==> config.mk <==
export PLATFORM = asap7
export DESIGN_NAME = param_stream_fifo
export DESIGN_NICKNAME = d
export VERILOG_FILES = /design/src/rtl/param_stream_fifo_pkg.sv /design/src/rtl/param_stream_fifo_ptr.sv /design/src/rtl/param_stream_fifo.sv
export SDC_FILE = /design/constraint.sdc
export NUM_CORES = 1
export LEC_CHECK = 0
export BUFFER_PORTS_ARGS = -buffer_cell BUFx2_ASAP7_75t_R
export CAP_MARGIN = 10
export CORE_MARGIN = 1.2
export CORE_UTILIZATION = 50
export CORNER = BC
export CTS_CLUSTER_DIAMETER = 40
export DETAILED_ROUTE_END_ITERATION = 16
export GPL_TIMING_DRIVEN = 0
export PLACE_DENSITY = 0.72
export SLEW_MARGIN = 5
export SYNTH_ARGS = -nofsm -noshare
export SYNTH_HDL_FRONTEND = slang
export SYNTH_SLANG_ARGS = --single-unit
export TNS_END_PERCENT = 10
==> constraint.sdc <==
# times in ps, capacitances in fF
create_clock -name clk -period 190 [get_ports clk]
set_input_delay 19 -clock clk [delete_from_list [all_inputs] [get_ports clk]]
set_output_delay 19 -clock clk [all_outputs]
set_load 1 [all_outputs]
==> src/rtl/param_stream_fifo_pkg.sv <==
// Shared sizing helpers and limits for the typed-parameter stream FIFO.
package param_fifo_pkg;

  localparam int unsigned MAX_DEPTH = 256;

  function automatic int unsigned cnt_w(int unsigned depth);
    return $clog2(depth + 1);
  endfunction

  function automatic int unsigned ptr_w(int unsigned depth);
    return ($clog2(depth) < 1) ? 1 : $clog2(depth);
  endfunction

endpackage

==> src/rtl/param_stream_fifo_ptr.sv <==
// Circular pointer over DEPTH entries; wraps by explicit compare so non-power-of-two depths work.
module fifo_wrap_ptr
  import param_fifo_pkg::*;
#(
  parameter int unsigned DEPTH = 4
) (
  input  logic                       clk,
  input  logic                       rst_n,
  input  logic                       inc,
  input  logic                       clr,
  output logic [ptr_w(DEPTH)-1:0]    ptr
);

  localparam int unsigned PW = ptr_w(DEPTH);
  localparam logic [PW-1:0] LAST = PW'(DEPTH - 1);

  logic [PW-1:0] ptr_d, ptr_q;

  always_comb begin
    ptr_d = ptr_q;
    if (clr) begin
      ptr_d = '0;
    end else if (inc) begin
      ptr_d = (ptr_q == LAST) ? '0 : ptr_q + 1'b1;
    end
  end

  always_ff @(posedge clk or negedge rst_n) begin
    if (!rst_n) begin
      ptr_q <= '0;
    end else begin
      ptr_q <= ptr_d;
    end
  end

  assign ptr = ptr_q;

endmodule

==> src/rtl/param_stream_fifo.sv <==
// Valid/ready FIFO with a type-parameterised element, arbitrary depth and an idle output value.
module param_stream_fifo
  import param_fifo_pkg::*;
#(
  parameter type         T           = logic [7:0],
  parameter int unsigned DEPTH       = 4,
  parameter int unsigned AFULL_LEVEL = DEPTH - 1,
  parameter T            IDLE_VALUE  = '0
) (
  input  logic                       clk,
  input  logic                       rst_n,
  input  logic                       flush,
  input  logic                       in_valid,
  output logic                       in_ready,
  input  T                           in_data,
  output logic                       out_valid,
  input  logic                       out_ready,
  output T                           out_data,
  output logic [cnt_w(DEPTH)-1:0]    count,
  output logic                       almost_full
);

  localparam int unsigned CW = cnt_w(DEPTH);
  localparam int unsigned PW = ptr_w(DEPTH);

  if (DEPTH < 2 || DEPTH > MAX_DEPTH || AFULL_LEVEL == 0 || AFULL_LEVEL > DEPTH) begin : g_param_err
    $error("param_stream_fifo: illegal DEPTH or AFULL_LEVEL");
  end

  logic [CW-1:0] count_d, count_q;
  logic [PW-1:0] wr_ptr, rd_ptr;
  logic          push, pop;
  T              mem_q [DEPTH];

  // Flush drops any same-cycle push so storage is never written by it.
  assign push = in_valid && in_ready && !flush;
  assign pop  = out_valid && out_ready;

  fifo_wrap_ptr #(.DEPTH(DEPTH)) u_wr_ptr (
    .clk   (clk),
    .rst_n (rst_n),
    .inc   (push),
    .clr   (flush),
    .ptr   (wr_ptr)
  );

  fifo_wrap_ptr #(.DEPTH(DEPTH)) u_rd_ptr (
    .clk   (clk),
    .rst_n (rst_n),
    .inc   (pop),
    .clr   (flush),
    .ptr   (rd_ptr)
  );

  always_comb begin
    count_d = count_q;
    if (flush) begin
      count_d = '0;
    end else if (push && !pop) begin
      count_d = count_q + 1'b1;
    end else if (pop && !push) begin
      count_d = count_q - 1'b1;
    end
  end

  always_ff @(posedge clk or negedge rst_n) begin
    if (!rst_n) begin
      count_q <= '0;
    end else begin
      count_q <= count_d;
    end
  end

  always_ff @(posedge clk) begin
    if (push) begin
      mem_q[wr_ptr] <= in_data;
    end
  end

  always_comb begin
    in_ready    = (count_q != CW'(DEPTH));
    out_valid   = (count_q != '0);
    almost_full = (count_q >= CW'(AFULL_LEVEL));
    count       = count_q;
    out_data    = IDLE_VALUE;
    if (out_valid) begin
      out_data = mem_q[rd_ptr];
    end
  end

endmodule

Word level (Yosys, flattened, before mapping). Memories as Yosys holds them, arrays and structs flattened. Cells that the tools add are included.

Register bits after elaboration: 7. Bits in latches: 0. Memory bits (writable): 32. Bits in read-only memories: 0. Bits of input ports: 13. Memories kept: 1.

Memory list: mem_q (depth 4, bits a word 8, rd ports 1, clocked after memory_dff 0, wr ports 1, line param_stream_fifo.sv:33) `T mem_q [DEPTH];`.

Add/sub/neg operators: 4. Multiply operators: 0. Divide/modulo/power cells: 0. $lt $le $gt $ge: 1. Equality and inequality tests: 3. Shifts and indexed selects: 0. Multiplexer cells: 12. Bitwise gates (word level): 0. Reductions and logical operators: 12.

Operators with widths (count): $mux 2 (6); $mux 3 (3); $mux 8 (1); $reduce_bool 3->1 (2); $logic_and 1x1->1 (5); $add 2x1->2 const B (2); $eq 2x2->1 const B (2); $reduce_bool 2->1 (2); $add 3x1->3 const B (1); $ge 3x2->1 const B (1); $logic_not 1->1 (3); $ne 3x3->1 const B (1); $sub 3x1->3 const B (1); $mux 1 (2).

Logic depth before layout (Yosys ltp). Gate-level depths: netlist of the first run.

Depth in word-level cells: 8. Depth in mapped cells: 6. Depth with buffers taken out: 4.

Cells and area by module. From an unflattened synthesis of the first run, not the netlist that was laid out.

Cell total of the unflattened synthesis: 242. Area total of the unflattened synthesis: 29.218 um^2.

Modules (own cells, without submodules): param_stream_fifo (times used 1, cells each 220, area each 26.215 um^2); fifo_wrap_ptr (times used 2, cells each 11, area each 1.502 um^2).

Worst setup path before layout of the first run. No wires, ideal clock.

Kind: register to register. From: reg count_q[0] (netlist: count[0]). To: mem mem_q[2][6] (netlist name). Arrival: 153.8 ps. Slack: 21.1 ps. Stages on the path, launching flop included: 7. Path through: DFFASRHQNx1 > NAND2x2 > OA21x2 > BUFx6f > BUFx12f > AND3x1 > AO21x2.

Longest elaborated chain between the ends: 5.

RTL lines: start, declared (line param_stream_fifo.sv:30) `logic [CW-1:0] count_d, count_q;`; start signal, assigned (line param_stream_fifo.sv:70) `count_q <= count_d;`; $ne 3x3->1 (line param_stream_fifo.sv:81) `in_ready = (count_q != CW'(DEPTH));`; $logic_and 1x1->1 (2 in a row) (line param_stream_fifo.sv:36) `assign push = in_valid && in_ready && !flush;`; $mux 1 (line param_stream_fifo.sv:75) `if (push) begin`; $mux 1 (not written as such) (line param_stream_fifo.sv:76) `mem_q[wr_ptr] <= in_data;`; end, declared (line param_stream_fifo.sv:33).

Every way passes these cells.

==> results of run 1 <==
## area by class of cell
| cell class | instances | area [um2] |
|---|---|---|
| buffer | 17 | 2.11 |
| fill | 338 | 22.0 |
| clock inverter | 1 | 0.0729 |
| sequential | 39 | 12.0 |
| multi-input combinational | 145 | 14.5 |
| tie | 7 | 0.306 |
| clock buffer | 7 | 0.539 |
| inverter | 32 | 1.47 |
| timing repair buffer | 42 | 3.30 |
| tap | 56 | 1.63 |
## what timing repair did
action / 4_1_cts / 5_1_grt
endpoints found under the setup margin: 8 / 8
setup buffers: 5 / 0
resized for setup: 14 / 1
hold buffers: 11 / 1
gates cloned: 1 / 0
pin swaps: 1 / 0
endpoints found under the hold margin: 15 / 1
## how the worst max path moves through the flow
stage                         start           to  slack, ps  cells past startpoint
floorplan                  count[0]  mem_q[2][6]         21                      6
global placement    u_rd_ptr.ptr[0]  out_data[1]         10                      4
detailed placement  u_rd_ptr.ptr[0]  out_data[1]         10                      4
CTS                 u_rd_ptr.ptr[1]  out_data[1]        -10                      6
global route        u_rd_ptr.ptr[1]  out_data[2]        -16                      6
finish              u_rd_ptr.ptr[1]  out_data[1]         -9                      6
## logic make-up (layout without fill, tap and decap cells)
kind of cell           count (synthesis)  count (layout)  synth area share, %
flip-flops                            39              39                 40.2
AND/OR/NAND/NOR                       68              68                 20.9
XOR/XNOR                               3               3                 1.61
buffers and inverters                 49              99                 10.9
other                                  1               7                0.147
AO/OA/AOI/OAI                         74              74                 26.2
## power by group
group | total [mW] | switching, mW | internal [mW]
sequential | 0.478 | 0.0449 | 0.433
combinational | 0.291 | 0.125 | 0.166
clock | 0.162 | 0.104 | 0.0576
total | 0.931 | 0.274 | 0.657
## sequential cells by signal, indices dropped and copies added (netlist names)
name          count
mem_q            32
u_rd_ptr.ptr      2
u_wr_ptr.ptr      2
count             3
## metal layers
metal / vias to the layer above / global-route usage, %
M2: 1178 / 15.8
M6: 0 / 0
M7: - / 0
M3: 105 / 15.3
M5: 0 / 1.51
M1: 893 / -
M4: 12 / 2.42
## Yosys cell counts
master and count:
OA211x2 18, NAND3x1 2, AO21x2 2, OAI21x1 2, DFFHQNx1 32, BUFx3 9, OR3x1 21, TIEHIx1 1
DFFASRHQNx1 7, OR4x1 1, AND2x4 1, OR2x2 1, BUFx12f 1, BUFx6f 3, BUFx2 4, NOR2x1 3
AND4x1 1, AND2x2 2, NAND2x2 1, INVx1 28, OA33x2 1, XNOR2x2 1, OA21x2 26, AND3x1 16
AO21x1 16, XOR2x2 2, OA22x2 1, INVx2 4, NAND2x1 19, AOI21x1 8
## per-stage QoR
step	hold slack, ps	power (mW)	setup TNS [ps]
5_1_grt	2.38	0.960	-123
6_report	3.95	0.931	-62.5
2_1_floorplan	2.10	0.727	0
4_1_cts	0.501	0.929	-68.0
3_3_place_gp	23.8	0.766	0
3_5_place_dp	23.8	0.769	0
## worst register-to-register path: cells and delay by family (launching register included)
family          cells  stage delay (ps)
flops               1               49
buf+inv             3               56
simple gates        2               34
compound gates      2               30
==> results.md, run 1 <==
* Min-delay src: out_ready
* Worst path bufs/invs at 3
* Commonest cells after routing, fill and taps aside: BUFx2 (41), DFFHQNx1 (32), INVx1 (27)
* M2 Routed Length at 236 um
* DRT Pass-1 Iters at 2
* YS warnings at 1
* Post-synthesis cell count at 234
* Ant. Diodes at 0
* Initial DRC Count at 35
* Drt total wl at 576 um
* Final setup fails at 8
* Worst path required time at 171 ps
* Clock slew at reported path FFs at 25 ps
* Failing checks: setup timing
* Num ports at 27
* Worst r2r src: count[0]
* PD cells at 25900 nW/um2
* Crit-path cells: BUFx6f > BUFx6f > NAND2x1 > OA211x2 > OA21x2 > BUFx2
* Worst Path Arrival at 180 ps
* CP max-delay cell: DFFASRHQNx1
* Clock Tree Root: BUFx2
* Largest net degree at the start of global routing at 13
* Synth Cell Area at 29.8 um2
* Initial Util at between 50% and 60%
* Layout area overhead at 20.6%
* Die Wd at roughly 10 um
* M4 WL at 42 um
* Aggregate global-route resource usage at between 7 and 8%
* Slowest stage delay, CP at about 45 ps
* Hold Path End: u_rd_ptr.ptr[0]
* DR WL/cell at 1.66 um
* Fin Clk Skew at between 4 and 5 ps
* Min cycle time layout at ~200 ps
* Cell taking the most area after synthesis: DFFHQNx1
* Vias in the first global route at 2036
* Commonest non-fill, non-tap cell in the layout: BUFx2
* RSZ-0062 raised after global routing: yes
* Avg Synthesized Cell Area at 0.127 um2
* Worst-skew pair later-pin latency at between 30 and 40 ps
* Post-DP Area at ~33 um2
* Port-buffer cells at 24
* R2R setup slack at 16 ps
* Cell Rows at 28
* GR Overflow Total at 0
* Top Metal Used: M5
* CTS sink count at 39
* Register area share after synthesis at 40.2%
* Finished Cell Area at between 30 and 40 um2
* Max cap viols at 0
* #FFs+latches synth at 39
* Antenna-violating nets left at 0
* Post-DR vias/cell at 6.32
* Crit path top cell by count: BUFx6f
* Setup slack after layout at -9.35 ps
* H-tree Lvls at 2
* TritonCTS buffer count at 5
* Worst setup SP type: flip-flop
* Final core occ at between 60% and 70%
* Vias at roughly 2.2k
* Worst R2R Path Depth at 7
* Post-route clock period utilization at 105%
* Worst slack at placement at 10.1 ps
* Placed insts at 320
* Lkg Pwr at 22.8 nW
* Non-Filler Instances at 346
* Worst slew pin tran at 49.2 ps
* CP endpoint kind: output port
* CP delay by family, top: buffers and inverters
* Die Height at just over 10 um
* Outcome: finished with violations
* Hold Crit Class: in -> reg
* CTS tree: built
* Share of layout cells above drive strength 1 at 44.1%
* Final hold violation count at 0
* Final Slew Violations at 0
* Max IR drop VDD at roughly 0.0056 V
* Yosys cell types at 30
* Worst slew margin at 84.6%
* Largest cells by area after synthesis: DFFHQNx1 (31%), OA21x2 (8.9%), DFFASRHQNx1 (8.9%), OA211x2 (7.0%), OR3x1 (6.2%)
* Gpl congestion at 0.533
* DR WL M3 at 287 um
* First-pass GRT wire length at 935 um
* Post-synth top area share at 31.3%
* CP Max Fanout at 6
* Hold path depth at 3
* Final net count at 302
* Final HPWL DP at around 420 um
* DRC Markers at 0
* Worst reg2reg path endpoint: mem_q[2][7]
* Fmax at 5020 MHz
* DIE AREA at 102 um2
* Kind of critical path: reg -> out
* Clk buf depth at 2
* Core Footprint at 58.0 um2
(Power assumes the default switching activity.)
==> run 2, diff against run 1 <==
--- a/config.mk
+++ b/config.mk
@@ -6,7 +6,6 @@
 export NUM_CORES = 1
 export LEC_CHECK = 0
 export BUFFER_PORTS_ARGS = -buffer_cell BUFx2_ASAP7_75t_R
-export CAP_MARGIN = 10
 export CORE_MARGIN = 1.2
 export CORE_UTILIZATION = 50
 export CORNER = BC
@@ -14,6 +13,7 @@
 export DETAILED_ROUTE_END_ITERATION = 16
 export GPL_TIMING_DRIVEN = 0
 export PLACE_DENSITY = 0.72
+export REMOVE_ABC_BUFFERS = 1
 export SLEW_MARGIN = 5
 export SYNTH_ARGS = -nofsm -noshare
 export SYNTH_HDL_FRONTEND = slang
==> results.md, run 2 (synthesis gave the netlist of run 1 again) <==
* Outcome: finished with violations (unchanged)
* Failing checks: setup timing (unchanged)
* M4 WL at 57 um (was 42 um)
* Min cycle time layout at 205 ps (was 199 ps)
* Min-delay src: in_data[3] (was out_ready)
* Area occupied by multi-input gates at 14.8 um2 (was 14.5 um2)
* TritonCTS buffer count at 5 (unchanged)
* Gpl congestion at 0.519 (was 0.533)
* CTS tree: built (unchanged)
* Post-DR vias/cell at 6.49 (was 6.32)
* Vias in the first global route at 1936 (was 2036)
* Commonest non-fill, non-tap cell in the layout: BUFx2 (unchanged)
* Setup slack after layout at -14.9 ps (was -9.35 ps)
* DRT Pass-1 Iters at 2 (unchanged)
* Hold Crit Class: in -> reg (unchanged)
* Post-route clock period utilization at 108% (was 105%)
* DIE AREA at 102 um2 (unchanged)
* Core Footprint at 58.0 um2 (unchanged)
* PD cells at 27200 nW/um2 (was 25900 nW/um2)
* Drt total wl at 565 um (was 576 um)
* Hold Path End: mem_q[0][3] (was u_rd_ptr.ptr[0])
* Final core occ at 60.3% (was 62.0%)
* Clock slew at reported path FFs at 31 ps (was 25 ps)
* Kind of critical path: reg -> out (unchanged)
* Most flop-heavy register: mem_q (unchanged)
* DR WL/cell at 1.69 um (was 1.66 um)
* Final hold violation count at 0 (unchanged)
* FILL cells at 302 (was 338)
* Commonest cells after routing, fill and taps aside: BUFx2 (39), DFFHQNx1 (32), INVx1 (27) (was BUFx2 (41), DFFHQNx1 (32), INVx1 (27))
* Worst slew pin tran at 81.2 ps (was 49.2 ps)
* Final HPWL DP at 370 um (was 423 um)
* RSZ-0062 raised after global routing: yes (unchanged)
* Power consumption at 0.951 mW (was 0.931 mW)
* Cell Rows at 28 (unchanged)
* DR WL M3 at 276 um (was 287 um)
* WHS at 3.82 ps (was 3.95 ps)
* Finished Cell Area at 34.9 um2 (was 36.0 um2)
* Clk buf depth at 2 (unchanged)
* Layout area overhead at 17.2% (was 20.6%)
* Max cap viols at 0 (unchanged)
* Fmax at 4880 MHz (was 5020 MHz)
* Worst Path Arrival at 186 ps (was 180 ps)
* CP endpoint kind: output port (unchanged)
* Lkg Pwr at 21.3 nW (was 22.8 nW)
* Die Height at 10.1 um (unchanged)
* Worst path required time at 171 ps (about the same)
* Final Slew Violations at 0 (unchanged)
* GR Overflow Total at 0 (unchanged)
* Fin Clk Skew at 3.13 ps (was 4.05 ps)
* Share of layout cells above drive strength 1 at 42.3% (was 44.1%)
* Max IR drop VDD at 0.00565 V (was 0.00558 V)
* Clock Tree Root: BUFx2 (unchanged)
* Aggregate global-route resource usage at 7.09% (was 7.27%)
* Register cell area after layout at 12.0 um2 (unchanged)
* Hold path depth at 3 (unchanged)
* Largest net degree at the start of global routing at 20 (was 13)
* First-pass GRT wire length at 906 um (was 935 um)
* M2 Routed Length at 209 um (was 236 um)
* Port-buffer cells at 26 (was 24)
* Ant. Diodes at 0 (unchanged)
* Vias at 2174 (was 2188)
* Antenna-violating nets left at 0 (unchanged)
* CTS sink count at 39 (unchanged)
* Initial DRC Count at 30 (was 35)
* Worst R2R Path Depth at 4 (was 7)
* Worst slew margin at 74.6% (was 84.6%)
* Post-DP Area at 31.8 um2 (was 33.4 um2)
* Max FFs per register at 32 (unchanged)
* DRC Markers at 0 (unchanged)
* H-tree Lvls at 2 (unchanged)
* CP Max Fanout at 15 (was 6)
* Final setup fails at 24 (was 8)
* Top Metal Used: M5 (unchanged)
* Worst r2r src: count[1] (was count[0])
* Worst reg2reg path endpoint: u_wr_ptr.ptr[0] (was mem_q[2][7])
* Worst setup SP type: flip-flop (unchanged)
* Worst-skew pair later-pin latency at 39 ps (was 40 ps)
* Num ports at 27 (unchanged)
* Worst slack at placement at -33.8 ps (was 10.1 ps)
* Initial Util at 51.4% (unchanged)
* Final net count at 291 (was 302)
* Die Wd at 10.1 um (unchanged)
* R2R setup slack at -15 ps (was 16 ps)
-- run 2: cell types whose count changed in the layout (fill, tap and decap cells not counted), sizes merged --
| cell | delta |
|---|---|
| OAI21 | +1 |
| BUF | -13 |
| INV | +1 |
-- run 2: layout make-up --
cell class	instances	share of cell area (%)
Clock inverter	2	0.501
Sequential cell	39	34.3
Timing Repair Buffer	47	11.2
Tap cell	56	4.67
Multi-Input combinational cell	146	42.5
Inverter	32	4.26
Clock buffer	6	1.71
Tie cell	7	0.876
-- run 2: per-layer routing --
metal  up-vias  GRT usage [%]
M7           -              0
M6           0              0
M1         872              -
M2        1151           15.6
M4          25           2.46
M3         126           14.2
M5           0           2.14
-- run 2: what timing repair did --
action,in CTS,in global routing
gates resized for setup,6,4
hold buffers,12,0
pin swaps,14,2
endpoints found under the setup margin,34,44
hold endpoints to repair,16,0
cloned,1,0
setup buffers,7,2
-- run 2: worst max-delay path by stage --
stage,start,end,slack [ps],cells after the start
final,u_rd_ptr.ptr[1],out_data[5],-15,5
after detailed placement,u_rd_ptr.ptr[1],out_data[7],-34,4
after CTS,u_rd_ptr.ptr[1],out_data[7],-11,5
after global routing,u_rd_ptr.ptr[1],out_data[5],-20,5
after global placement,u_rd_ptr.ptr[1],out_data[7],-35,4
after floorplan,u_rd_ptr.ptr[1],out_data[0],-3,3
-- run 2: worst max-delay path: stages, from the launching register on --
cell         delay (ps)
DFFASRHQNx1          56
BUFx6f               23
NAND2x1              13
OA211x2              21
OA21x2               16
BUFx3                12
-- run 2: power breakdown --
| group | switching [mW] | leakage, nW | internal, mW |
|---|---|---|---|
| combinational | 0.122 | 15.0 | 0.157 |
| clock | 0.112 | 0.576 | 0.0791 |
| sequential | 0.0473 | 5.68 | 0.433 |
-- run 2: through the flow --
stage,setup TNS (ps),instances
final,-149,335
after global routing,-283,335
after CTS,-125,333
after detailed placement,-641,305
after global placement,-664,305
after floorplan,-23.7,223
